===== config.mk =====
export PLATFORM = asap7
export DESIGN_NAME = rmii_tx_reply
export DESIGN_NICKNAME = d
export VERILOG_FILES = /design/src/rtl/rmii_tx_reply.sv
export SDC_FILE = /design/constraint.sdc
export NUM_CORES = 1
export LEC_CHECK = 0
export BUFFER_PORTS_ARGS = -buffer_cell BUFx2_ASAP7_75t_R
export CAP_MARGIN = 10
export CORE_MARGIN = 1
export CORE_UTILIZATION = 40
export CORNER = BC
export DETAILED_ROUTE_END_ITERATION = 7
export HOLD_SLACK_MARGIN = 3.0
export MAX_ROUTING_LAYER = M5
export PLACE_DENSITY = 0.6
export SYNTH_ARGS = -nofsm -noshare
export SYNTH_HDL_FRONTEND = slang
export SYNTH_SLANG_ARGS = --single-unit

===== constraint.sdc =====
# times in ps, capacitances in fF
create_clock -name clk -period 280 [get_ports clk]
set_input_delay 42 -clock clk [delete_from_list [all_inputs] [get_ports clk]]
set_output_delay 42 -clock clk [all_outputs]
set_load 5 [all_outputs]

===== src/rtl/rmii_tx_reply.sv =====
// Builds a 60-byte reply frame on each tx_strobe toggle and serialises it onto RMII, one nibble/clk.
// Define RMII_TX_COUNT_EN to carry a 16-bit frame counter in data bytes 22-23.
module rmii_tx_reply #(
  parameter logic [47:0] DST_MAC     = 48'hffffffffffff,
  parameter logic [47:0] SRC_MAC     = 48'h020000000001,
  parameter int unsigned IFG_NIBBLES = 24
) (
  input  logic        clk,
  input  logic        reset_n,
  input  logic        tx_strobe,
  input  logic [7:0]  seqnum,
  input  logic [31:0] status,
  output logic [3:0]  rmii_TX,
  output logic [1:0]  rmii_TX_EN,
  output logic        busy,
  output logic        frame_done
);

  localparam logic [2:0] StIdle = 3'd0;
  localparam logic [2:0] StPre  = 3'd1;
  localparam logic [2:0] StData = 3'd2;
  localparam logic [2:0] StFcs  = 3'd3;
  localparam logic [2:0] StIfg  = 3'd4;

  // The IDLE pass-through cycle provides the last idle nibble of the gap, so IFG is one shorter.
  localparam logic [8:0] IfgLast = 9'((IFG_NIBBLES > 1) ? (IFG_NIBBLES - 2) : 0);

  logic [2:0]  state_q, state_d;
  logic [8:0]  cnt_q, cnt_d;
  logic        strobe_prev_q, pending_q, pending_d;
  logic        req, start, last_fcs;
  logic [7:0]  seq_q;
  logic [31:0] status_q, crc_q, fcs;
  logic [15:0] count_field;
  logic [7:0]  byte_idx, data_byte;
  logic [3:0]  nib, tx_q;
  logic        nib_en, en_q, busy_q, done_q;

  function automatic logic [31:0] crc_nibble(input logic [31:0] c, input logic [3:0] d);
    logic [31:0] r;
    r = c;
    for (int i = 0; i < 4; i++) begin
      r = (r >> 1) ^ ((r[0] ^ d[i]) ? 32'hEDB88320 : 32'h0);
    end
    return r;
  endfunction

  always_comb begin
    req       = tx_strobe != strobe_prev_q;
    state_d   = state_q;
    cnt_d     = cnt_q + 9'd1;
    pending_d = pending_q | req;
    start     = 1'b0;
    last_fcs  = 1'b0;
    case (state_q)
      StIdle: begin
        cnt_d = '0;
        if (req || pending_q) begin
          state_d   = StPre;
          start     = 1'b1;
          // A fresh request arriving while a pending one is consumed queues the next frame.
          pending_d = pending_q & req;
        end
      end
      StPre: if (cnt_q == 9'd15) begin
        state_d = StData;
        cnt_d   = '0;
      end
      StData: if (cnt_q == 9'd119) begin
        state_d = StFcs;
        cnt_d   = '0;
      end
      StFcs: if (cnt_q == 9'd7) begin
        last_fcs = 1'b1;
        state_d  = (IFG_NIBBLES > 1) ? StIfg : StIdle;
        cnt_d    = '0;
      end
      StIfg: if (cnt_q == IfgLast) begin
        state_d = StIdle;
        cnt_d   = '0;
      end
      default: begin
        state_d = StIdle;
        cnt_d   = '0;
      end
    endcase
  end

  assign byte_idx = cnt_q[8:1];

  always_comb begin
    data_byte = 8'h00;
    case (byte_idx)
      8'd0:         data_byte = DST_MAC[47:40];
      8'd1:         data_byte = DST_MAC[39:32];
      8'd2:         data_byte = DST_MAC[31:24];
      8'd3:         data_byte = DST_MAC[23:16];
      8'd4:         data_byte = DST_MAC[15:8];
      8'd5:         data_byte = DST_MAC[7:0];
      8'd6:         data_byte = SRC_MAC[47:40];
      8'd7:         data_byte = SRC_MAC[39:32];
      8'd8:         data_byte = SRC_MAC[31:24];
      8'd9:         data_byte = SRC_MAC[23:16];
      8'd10:        data_byte = SRC_MAC[15:8];
      8'd11:        data_byte = SRC_MAC[7:0];
      8'd12, 8'd13: data_byte = 8'h55;
      8'd14:        data_byte = 8'h01;
      8'd16:        data_byte = seq_q;
      8'd18:        data_byte = status_q[7:0];
      8'd19:        data_byte = status_q[15:8];
      8'd20:        data_byte = status_q[23:16];
      8'd21:        data_byte = status_q[31:24];
      8'd22:        data_byte = count_field[7:0];
      8'd23:        data_byte = count_field[15:8];
      default:      data_byte = 8'h00;
    endcase
  end

  assign fcs = ~crc_q;

  always_comb begin
    nib    = 4'h0;
    nib_en = 1'b0;
    case (state_q)
      StPre: begin
        nib_en = 1'b1;
        nib    = (cnt_q == 9'd15) ? 4'hD : 4'h5;
      end
      StData: begin
        nib_en = 1'b1;
        nib    = cnt_q[0] ? data_byte[7:4] : data_byte[3:0];
      end
      StFcs: begin
        nib_en = 1'b1;
        nib    = fcs[{cnt_q[2:0], 2'b00} +: 4];
      end
      default: ;
    endcase
  end

  always_ff @(posedge clk) begin
    strobe_prev_q <= tx_strobe;
    if (!reset_n) begin
      state_q   <= StIdle;
      cnt_q     <= '0;
      pending_q <= 1'b0;
      tx_q      <= 4'h0;
      en_q      <= 1'b0;
      busy_q    <= 1'b0;
      done_q    <= 1'b0;
    end else begin
      state_q   <= state_d;
      cnt_q     <= cnt_d;
      pending_q <= pending_d;
      tx_q      <= nib;
      en_q      <= nib_en;
      busy_q    <= state_d != StIdle;
      done_q    <= last_fcs;
    end
  end

  always_ff @(posedge clk) begin
    if (start) begin
      seq_q    <= seqnum;
      status_q <= status;
      crc_q    <= 32'hFFFFFFFF;
    end else if (state_q == StData) begin
      crc_q <= crc_nibble(crc_q, nib);
    end
  end

`ifdef RMII_TX_COUNT_EN
  logic [15:0] frame_cnt_q, count_cap_q;

  always_ff @(posedge clk) begin
    if (!reset_n) begin
      frame_cnt_q <= '0;
      count_cap_q <= '0;
    end else begin
      if (last_fcs) frame_cnt_q <= frame_cnt_q + 16'd1;
      if (start)    count_cap_q <= frame_cnt_q;
    end
  end

  assign count_field = count_cap_q;
`else
  assign count_field = 16'h0000;
`endif

  assign rmii_TX    = tx_q;
  assign rmii_TX_EN = {en_q, en_q};
  assign busy       = busy_q;
  assign frame_done = done_q;

endmodule


[Word level (Yosys, flattened, before mapping)]
Cells that the tools add are included.
Widths: inputs -> output; s select.
Word-level totals
  flip-flop bits (word level): 93
  bits in latches: 0
  memory bits (writable): 0
  ROM bits: 0
  input port bits: 43
  output and inout port bits: 8
  logic and storage cells: 82
  memories kept: 0
Operators by class
  $add $sub $neg: 1
  multipliers: 0
  div/mod/pow operators: 0
  order comparisons: 0
  eq/ne operators: 24
  shifts and indexed selects: 1
  muxes and demuxes: 25
  bitwise gates (word level): 11
  reductions and logical operators: 9
Operators with widths (number)
  $mux 32: 4
  $xor 31x32->32: 4
  $pmux 8 s9: 1
  $eq 8x5->1 const B: 5
  $mux 9: 4
  $pmux 9 s4: 1
  $eq 8x4->1 const B: 4
  $not 32->32: 1
  $shiftx 32x6->4: 1
  $eq 8x3->1 const B: 3
  $eq 8x2->1 const B: 2
  $mux 3: 5
  $pmux 3 s5: 1
  $pmux 4 s3: 1
  $add 9x1->9 const B: 1
  $eq 9x3->1 const B: 1
  $eq 9x4->1 const B: 1
  $eq 9x5->1 const B: 1
  $eq 9x7->1 const B: 1
  $eq 8x1->1 const B: 1
  $logic_not 8->1: 1
  $mux 4: 2
  $eq 3x2->1 const B: 2
  $mux 1: 6
  13 further kinds: 17

[Longest topological paths before layout]
Gate-level depths: netlist (run 1).
  word-level depth: 17
  mapped depth: 12
  depth with buffers taken out: 10

[Worst setup path before layout (run 1)]
No wires, ideal clock.
  path kind: reg2reg
  start point: reg cnt_q[3]
  end point: reg crc_q[21]
  setup time: 15.1 ps
  arrival time: 305.3 ps
  data required time: 264.9 ps
  slack: -40.4 ps
  cell stages (with the launch flop): 12
  path buffers: 1
  clock period less this slack: 320.4 ps
  cells stage by stage: DFFHQNx1 -> BUFx6f -> NAND2x1 -> OR5x1 -> OA211x2 -> OA211x2 -> OA22x2 -> OAI21x1 -> XNOR2x2 -> XNOR2x2 -> XNOR2x1 -> OA21x2
Between the ends
  word-level cells in the longest chain between the ends: 11
  elaborated cells between the ends (all ways): 34
  classes of those cells: 16 x eq/ne; 7 x mux; 7 x bitwise; 4 x reduce/logical
Ends and longest elaborated chain
  start, declared: line 29  | logic [8:0] cnt_q, cnt_d;
  start signal, assigned: line 153  | cnt_q <= cnt_d;
  $eq 8x3->1 (tied with other cells): line 93  | case (byte_idx)
  $reduce_or 6->1 (no source line) (tied with other cells)
  $pmux 8 s9: line 93
  $mux 4: line 131  | nib = cnt_q[0] ? data_byte[7:4] : data_byte[3:0];
  $pmux 4 s3 (*): line 124  | case (state_q)
  $xor 1x1->1: line 43  | r = (r >> 1) ^ ((r[0] ^ d[i]) ? 32'hEDB88320 : 32'h0);
  $mux 32: line 43
  $xor 31x32->32 (3 in series): line 43
  $xor 31x32->32 (*): line 43
  end signal, assigned: line 168  | crc_q <= crc_nibble(crc_q, nib);
  end, declared: line 33  | logic [31:0] status_q, crc_q, fcs;
Every way passes the cells marked *; elsewhere a longest branch is shown, timed or not.
A chain may end at the register's enable or synchronous reset.

[Worst setup path after layout (run 1)]
  start point: reg cnt_q[3]
  end point: reg crc_q[19]
Between the ends
  word-level cells in the longest chain between the ends: 10
  elaborated cells between the ends (all ways): 33
  classes of those cells: 16 x eq/ne; 7 x mux; 6 x bitwise; 4 x reduce/logical
Ends and longest elaborated chain (line)
  $eq 8x3->1 (tied with other cells): 93
  $reduce_or 6->1 (no source line) (tied with other cells)
  $pmux 8 s9: 93
  $mux 4: 131
  $pmux 4 s3 (*): 124
  $xor 1x1->1: 43
  $mux 32: 43
  $xor 31x32->32 (2 in series): 43
  $xor 31x32->32 (*): 43
Marks and branches as above.

==> impl_metrics.json, run 1 <==
{
  "ys_ff_latch": 93,
  "vias": 5336,
  "post-place-cells": 733,
  "dp_slack_ps": -31.6,
  "fin_crit_ps": 310,
  "yosysWarnings": 1,
  "rsz0062_at_grt": "yes",
  "crit_chain": "BUFx3, NAND2x2, OR5x1, OA22x2, AND5x1, OR3x1, NAND3x1, XOR2x2, BUFx6f, XOR2x2, XNOR2x2, AOI21x1",
  "worstReg2RegEnd": "crc_q[19]",
  "drcViolationCount": 0,
  "status": "finished with violations",
  "cap_violations": 0,
  "maxSlewViolCount": 0,
  "clk_latency_ps": 51,
  "syn_to_final_growth_pct": 23.4,
  "n_antenna_cell": 0,
  "finalSetupTns_ps": -555,
  "drive_gt1_frac": 0.456,
  "cts.sinks": 93,
  "power_density_mw_per_mm2": 14800,
  "path_clk_slew_ps": 23,
  "grt_pass1_wl_mm": 2.51,
  "first_pass_iters": 4,
  "dp.final_hpwl_mm": 1.16,
  "root_buffer": "BUFx4",
  "overflow": 0,
  "hold_end": "en_q",
  "ir_worst_vdd_v": 0.00355,
  "yosysSeqAreaShare": 0.371,
  "fp.dieH_um": 15.5,
  "final_cell_mix": "DFFHQNx1, BUFx2, AO21x1, BUFx3, NOR2x1",
  "start_util": 0.411,
  "io_pins": 51,
  "crit_slowest_cell": "DFFHQNx1",
  "period_share": 1.11,
  "hold_viol": 0,
  "whs_ps": 10.2,
  "routedWlPerCell_um": 1.98,
  "final-instance-count-excl-fill": 802,
  "avgSynthCellArea_um2": 0.131,
  "coreArea_um2": 178,
  "ant_nets": 0,
  "wl_m3_um": 733,
  "skew_ps": 4.72,
  "crit_fanout": 8,
  "tightest_slew_ps": 135,
  "clk_path_buf_depth": 2,
  "grt_max_degree": 45,
  "violations": "setup timing",
  "p_leak_uw": 0.0660,
  "fillCellCount": 913,
  "port_buffers": 50,
  "grtUsageTotal": 0.105,
  "slew_headroom": 0.578,
  "end_kind": "flop",
  "fp-row-count": 49,
  "numCtsBuffers": 9,
  "hold_path.class": "input port to flop",
  "reg2reg_from": "cnt_q[3]",
  "htreeDepth": 3,
  "die_x_um": 15.5,
  "worstHoldPathCells": 2,
  "final_nets": 742,
  "place.gp.congestion": 0.655,
  "reg2reg_slack_ps": -30,
  "grt_pass1_vias": 5052,
  "syn_nets": 601,
  "cp_slowest_stage_delay_ps": 46,
  "wl_m2_um": 671,
  "routed_wl_mm": 1.59,
  "worstPathArrival_ps": 349,
  "cp_common_cell": "XOR2x2",
  "synth_area_um2": 73.2,
  "worstSetupPathType": "flop to flop",
  "worst_slack_ps": -30.3,
  "setup_viol": 27,
  "cts_tree": "done",
  "synth_cell_type_count": 35,
  "cp.required_ps": 319,
  "hold_start": "reset_n",
  "reg2reg_depth": 12,
  "via_per_inst": 6.65,
  "synthCells": 558,
  "die_area_um2": 241,
  "critPathLaunchType": "flop",
  "drtIter0Drc": 179,
  "m4_length_um": 128,
  "timing.fmax_mhz": 3220
}
[layer usage]
metal  vias to the layer above  part of all wire  global-route usage
M7                           -                 0                   -
M6                           0                 0                   -
M5                           0             0.033              0.0226
M4                          49             0.081              0.0247
M3                         255              0.46               0.152
M2                        2869              0.42               0.194
M1                        2163                 -                   -
[worst max-delay path by stage]
stage                   from  slack (ps)        end  depth (start not counted)
finish              cnt_q[3]         -30  crc_q[19]                         12
global route        cnt_q[3]         -39  crc_q[19]                         12
CTS                 cnt_q[3]         -28  crc_q[19]                         12
detailed placement  cnt_q[1]         -32  crc_q[17]                         11
global placement    cnt_q[1]         -30  crc_q[24]                         11
floorplan           cnt_q[1]         -39  crc_q[17]                         11
[worst max-delay path: cells and delay by family (launching register included)]
family | cells | cell delay [ps]
AND/OR/NAND/NOR | 5 | 101
XOR/XNOR | 3 | 80
flip-flops | 1 | 46
buffers and inverters | 2 | 36
AO/OA/AOI/OAI | 2 | 33
[synthesized netlist by cell type, drive strengths merged]
cell type	n	area, µm²
AND3	21	1.84
NOR2	47	4.11
OR4	4	0.408
NAND2	41	3.59
OR3	38	3.32
AOI22	1	0.146
XNOR2	43	6.97
DFFHQN	93	27.1
NAND3	4	0.773
OA211	20	2.33
OA31	1	0.219
OAI21	5	0.583
AND2	20	1.75
OR5	8	0.933
OA222	2	0.350
AND5	5	0.583
AOI21	8	0.933
OR2	9	0.787
AND4	6	0.612
XOR2	10	1.60
OA22	7	1.02
BUF	41	3.51
AO21	70	6.12
AO22	1	0.131
MAJ	1	0.131
OAI22	1	0.146
OA21	15	1.53
INV	36	1.60
[through the flow]
step	power, µW	utilization	cell area [µm²]
2_1_floorplan	889	-	73.4
3_3_place_gp	935	0.464	82.6
3_5_place_dp	937	0.464	82.6
4_1_cts	1340	0.507	90.2
5_1_grt	1380	0.507	90.3
6_report	1340	0.507	90.3
[state kept, by name, indices dropped and copies added (netlist names)]
register and flops:
state_q 3, cnt_q 9, frame_done 1, status_q 32, en_q 1, strobe_prev_q 1
crc_q 32, seq_q 8, pending_q 1, busy 1, rmii_TX 4
[where the power goes]
part,leakage (µW),switching (µW),internal [µW],total (µW)
clock network,0.00219,200,210,409
logic,0.0501,126,154,280
registers,0.0137,49.8,601,651
total,0.0660,376,964,1340
[area by class of cell]
type / count / area (µm²) / share of cell area
clock inverter: 4 / 1.06 / 0.0118
clock buffer: 12 / 2.03 / 0.0224
timing repair buffer: 171 / 14.4 / 0.159
multi-input combinational: 388 / 41.1 / 0.456
tap: 98 / 2.86 / 0.0317
inverter: 36 / 1.65 / 0.0182
sequential: 93 / 27.2 / 0.301
[repair_timing]
| action | 4_1_cts | 5_1_grt |
|---|---|---|
| setup endpoints to repair | 27 | 27 |
| hold buffers | 40 | 0 |
| pin swaps | 18 | 18 |
| resized for setup | 9 | 5 |
| setup buffers | 13 | 3 |
| hold endpoints to repair | 39 | 0 |
[cell families after synthesis]
logic type               after synthesis  share of synthesized area
XOR/XNOR                              53                      0.117
buffers and inverters                 77                     0.0699
flip-flops                            93                      0.371
AO/OA/AOI/OAI                        131                      0.185
adder cells (fa/ha/maj)                1                    0.00179
AND/OR/NAND/NOR                      203                      0.256
(Power assumes the default switching activity.)
==> inputs of run 2 (changes only) <==
--- a/config.mk
+++ b/config.mk
@@ -12,8 +12,7 @@
 export CORNER = BC
 export DETAILED_ROUTE_END_ITERATION = 7
 export HOLD_SLACK_MARGIN = 3.0
-export MAX_ROUTING_LAYER = M5
-export PLACE_DENSITY = 0.6
+export PLACE_DENSITY = 0.58
 export SYNTH_ARGS = -nofsm -noshare
 export SYNTH_HDL_FRONTEND = slang
 export SYNTH_SLANG_ARGS = --single-unit
==> constraint.sdc (replaced) <==
# times in ps, capacitances in fF
create_clock -name clk -period 320 [get_ports clk]
set_input_delay 48 -clock clk [delete_from_list [all_inputs] [get_ports clk]]
set_output_delay 48 -clock clk [all_outputs]
set_load 5 [all_outputs]
==> impl_metrics.json, run 2 (synthesized netlist as in run 1, its figures left out) <==
{
  "period_share": 0.980,
  "port_buffers": 50,
  "cap_violations": 0,
  "cts_tree": "done",
  "skew_ps": 5.24,
  "start_util": 0.411,
  "cp_top_family": "simple AND/OR/NAND/NOR gates",
  "post-route-util": 0.474,
  "hold_viol": 0,
  "fp-row-count": 49,
  "grt_pass1_wl_mm": 2.33,
  "fin_crit_ps": 314,
  "crit_buf_inv": 2,
  "place.gp.congestion": 0.568,
  "syn_to_final_growth_pct": 15.2,
  "crit_fanout": 10,
  "coreArea_um2": 178,
  "maxSlewViolCount": 0,
  "ir_worst_vdd_v": 0.00409,
  "worstSetupPathType": "flop to flop",
  "fp.dieH_um": 15.5,
  "io_pins": 51,
  "finalSetupTns_ps": 0,
  "power_density_mw_per_mm2": 13200,
  "p_leak_uw": 0.0598,
  "dp.final_hpwl_mm": 1.11,
  "routedWlPerCell_um": 2.04,
  "grt_pass1_vias": 4641,
  "drtIter0Drc": 148,
  "overflow": 0,
  "critPathLaunchType": "flop",
  "worstPathArrival_ps": 353,
  "grt_max_degree": 37,
  "n_antenna_cell": 0,
  "hold_path.class": "input port to flop",
  "cts.sinks": 93,
  "timing.fmax_mhz": 3190,
  "vias": 5074,
  "htreeDepth": 3,
  "first_pass_iters": 3,
  "die_area_um2": 241,
  "tightest_slew_ps": 138,
  "drcViolationCount": 0,
  "final_nets": 671,
  "drive_gt1_frac": 0.392,
  "final_cell_mix": "DFFHQNx1, AO21x1, BUFx2, NOR2x1, NAND2x1",
  "numCtsBuffers": 9,
  "root_buffer": "BUFx4",
  "clk_latency_ps": 52,
  "slew_headroom": 0.567,
  "routed_wl_mm": 1.49,
  "end_kind": "flop",
  "via_per_inst": 6.94,
  "final_common_cell": "DFFHQNx1",
  "crit_chain": "BUFx6f, OR5x1, OA211x2, AND4x1, OR3x1, NAND3x1, XOR2x2, BUFx6f, XOR2x2, XNOR2x2, AOI21x1",
  "largestRegisters": "crc_q: 32 flops, status_q: 32 flops, cnt_q: 9 flops",
  "ant_nets": 0,
  "setup_viol": 0,
  "grtUsageTotal": 0.0749,
  "cp.required_ps": 359,
  "path_clk_slew_ps": 25,
  "cp_slowest_stage_delay_ps": 47,
  "rsz0062_at_grt": "no",
  "clk_path_buf_depth": 2,
  "crit_slowest_cell": "DFFHQNx1",
  "die_x_um": 15.5,
  "status": "completed"
}
run 2: cell count changes in the layout (fill, tap and decap cells not counted), sizes merged:
cell,delta
BUF,-73
INV,+2
run 2: repair_timing:
action                                  in CTS  in global routing
endpoints found under the setup margin       0                 10
resized for setup                            0                  6
setup buffers                                0                  7
hold buffers                                 1                  0
endpoints found under the hold margin        1                  0
run 2: through the flow:
step                      cell area [µm²]  hold slack (ps)  std cells  setup slack [ps]  power (µW)
after floorplan                      73.2             38.8        558              1.04         778
after global placement               80.6             46.0        707              6.14         819
after detailed placement             80.6             46.6        707              3.86         819
after CTS                            83.4             6.19        724              1.60        1120
after global routing                 84.3             4.81        731             0.330        1150
final                                84.3             7.52        731              6.48        1120
run 2: where the power goes:
| part | internal, µW | switching, µW | leakage [µW] |
|---|---|---|---|
| clock network | 130 | 185 | 0.00175 |
| registers | 526 | 43.7 | 0.0137 |
| logic | 125 | 106 | 0.0443 |
run 2: layer usage:
metal / wire length (µm) / track usage / vias to the layer above
M7: 0 / 0 / -
M6: 0 / 0 / 0
M5: 41 / 0.0184 / 0
M4: 119 / 0.0240 / 33
M3: 653 / 0.132 / 236
M2: 678 / 0.193 / 2784
M1: - / - / 2021
run 2: worst paths after layout:
path | endpoint | slack, ps | cells past startpoint | from
setup / recovery | crc_q[19] | 6 | 11 | cnt_q[1]
hold / removal | status_q[9] | 8 | 2 | status[9]
setup reg to reg | crc_q[19] | 6 | 11 | cnt_q[1]
hold reg to reg | status_q[10] | 47 | 2 | status_q[10]
run 2: cell type report:
cell class	count	area, µm²
fillers	901	93.6
flip-flops and latches	93	27.2
repair buffers	100	8.82
clock buffers	10	1.36
multi-input cells	388	41.1
inverters	36	1.62
clock inverters	6	1.37
well taps	98	2.86
==> inputs of run 3 (changes only) <==
--- a/config.mk
+++ b/config.mk
@@ -7,12 +7,14 @@
 export LEC_CHECK = 0
 export BUFFER_PORTS_ARGS = -buffer_cell BUFx2_ASAP7_75t_R
 export CAP_MARGIN = 10
+export CELL_PAD_IN_SITES_DETAIL_PLACEMENT = 1
+export CELL_PAD_IN_SITES_GLOBAL_PLACEMENT = 1
 export CORE_MARGIN = 1
 export CORE_UTILIZATION = 40
 export CORNER = BC
 export DETAILED_ROUTE_END_ITERATION = 7
 export HOLD_SLACK_MARGIN = 3.0
-export PLACE_DENSITY = 0.58
+export PLACE_DENSITY = 0.7
 export SYNTH_ARGS = -nofsm -noshare
 export SYNTH_HDL_FRONTEND = slang
 export SYNTH_SLANG_ARGS = --single-unit
==> impl_metrics.json, run 3 (synthesized netlist as in run 1, its figures left out) <==
{
  "largestRegisters": "crc_q: 32 flops, status_q: 32 flops, cnt_q: 9 flops",
  "ir_worst_vdd_v": 0.00350,
  "cts_tree": "done",
  "grt_pass1_vias": 4932,
  "worstSetupPathType": "flop to flop",
  "path_clk_slew_ps": 23,
  "htreeDepth": 3,
  "cp.required_ps": 359,
  "worstPathArrival_ps": 357,
  "port_buffers": 50,
  "routed_wl_mm": 1.61,
  "worst_slack_ps": 1.41,
  "fillCellCount": 1154,
  "dp_slack_ps": 0.448,
  "worstReg2RegEnd": "crc_q[19]",
  "crit_fanout": 7,
  "period_share": 0.996,
  "syn_to_final_growth_pct": 14.8,
  "skew_ps": 4.43,
  "root_buffer": "BUFx4",
  "cap_violations": 0,
  "clk_latency_ps": 51,
  "cts.sinks": 93,
  "fp.dieH_um": 15.5,
  "p_leak_uw": 0.0596,
  "place.gp.congestion": 0.582,
  "maxSlewViolCount": 0,
  "tightest_slew_ps": 149,
  "coreArea_um2": 178,
  "n_antenna_cell": 0,
  "timing.fmax_mhz": 3140,
  "hold_end": "seq_q[6]",
  "final_nets": 675,
  "worstHoldPathCells": 2,
  "reg2reg_depth": 11,
  "first_pass_iters": 3,
  "overflow": 0,
  "critPathLaunchType": "flop",
  "routedWlPerCell_um": 2.19,
  "fp-row-count": 49,
  "io_pins": 51,
  "rsz0062_at_grt": "yes",
  "vias": 5090,
  "reg2reg_slack_ps": 1,
  "dp.final_hpwl_mm": 1.21,
  "end_kind": "flop",
  "finalPower_uw": 1100,
  "hold_viol": 0,
  "final_common_cell": "DFFHQNx1",
  "hold_start": "seqnum[6]",
  "final_cell_mix": "DFFHQNx1, AO21x1, BUFx2, NOR2x1, BUFx3",
  "status": "completed",
  "grt_pass1_wl_mm": 2.54,
  "clk_path_buf_depth": 2,
  "drcViolationCount": 0,
  "via_per_inst": 6.93,
  "die_x_um": 15.5,
  "drtIter0Drc": 91,
  "hold_path.class": "input port to flop",
  "reg2reg_from": "cnt_q[2]",
  "setup_viol": 0,
  "start_util": 0.411,
  "grtUsageTotal": 0.0821,
  "die_area_um2": 241,
  "slew_headroom": 0.535,
  "power_density_mw_per_mm2": 13100,
  "numCtsBuffers": 9,
  "fin_crit_ps": 319,
  "drive_gt1_frac": 0.399,
  "ant_nets": 0,
  "grt_max_degree": 44
}
## run 3: cell types whose count changed in the layout (fill, tap and decap cells not counted), sizes merged
cell and change:
BUF +6, CKINVDC -1, INV -1
## run 3: metrics by stage
step / cells / TNS (ps) / hold WS [ps] / util / area [µm²]
5_1_grt: 735 / -20.3 / 3.86 / 0.472 / 84.0
2_1_floorplan: 558 / 0 / 38.8 / - / 73.2
6_report: 735 / 0 / 7.68 / 0.472 / 84.0
4_1_cts: 733 / 0 / 6.52 / 0.470 / 83.6
3_5_place_dp: 711 / 0 / 45.8 / 0.453 / 80.6
3_3_place_gp: 711 / 0 / 46.2 / 0.453 / 80.6
## run 3: per-layer routing
| metal | wire [µm] | part of all wire | GRT usage |
|---|---|---|---|
| M2 | 741 | 0.46 | 0.209 |
| M3 | 710 | 0.44 | 0.147 |
| M4 | 106 | 0.066 | 0.0218 |
| M5 | 50 | 0.031 | 0.0248 |
| M6 | 0 | 0 | 0 |
| M7 | 0 | 0 | 0 |
## run 3: final cells by class
type	count	area, µm²	share of cell area
inverters	36	1.62	0.0193
clock inverters	4	0.846	0.0101
clock buffers	12	1.55	0.0184
flip-flops and latches	93	27.2	0.324
well taps	98	2.86	0.0340
multi-input cells	388	41.1	0.489
repair buffers	104	8.85	0.105
## run 3: power by group
| group | total (µW) | switching (µW) | internal (µW) |
|---|---|---|---|
| logic | 234 | 110 | 124 |
| clock network | 301 | 170 | 132 |
| registers | 568 | 42.4 | 526 |
| total | 1100 | 322 | 782 |
## run 3: timing repair
action,in CTS,in global routing
hold buffers,1,0
endpoints found under the hold margin,1,0
setup endpoints to repair,5,16
pin swaps,2,8
setup buffers,5,2
gates resized for setup,4,5
## run 3: worst max path at each step
stage	from	to	depth (start not counted)
floorplan	cnt_q[3]	crc_q[21]	11
global placement	cnt_q[1]	crc_q[21]	11
detailed placement	cnt_q[6]	crc_q[20]	10
CTS	cnt_q[1]	crc_q[19]	13
global route	cnt_q[2]	crc_q[19]	11
finish	cnt_q[2]	crc_q[19]	11
## run 3: worst max-delay path: stages, from the launching register on
cell,delay (ps)
DFFHQNx2,51
BUFx6f,19
OR5x1,44
OA22x2,24
AND5x1,17
OR3x1,24
NAND3x1,15
XOR2x2,34
BUFx6f,16
XOR2x2,25
XNOR2x2,25
AOI21x1,8
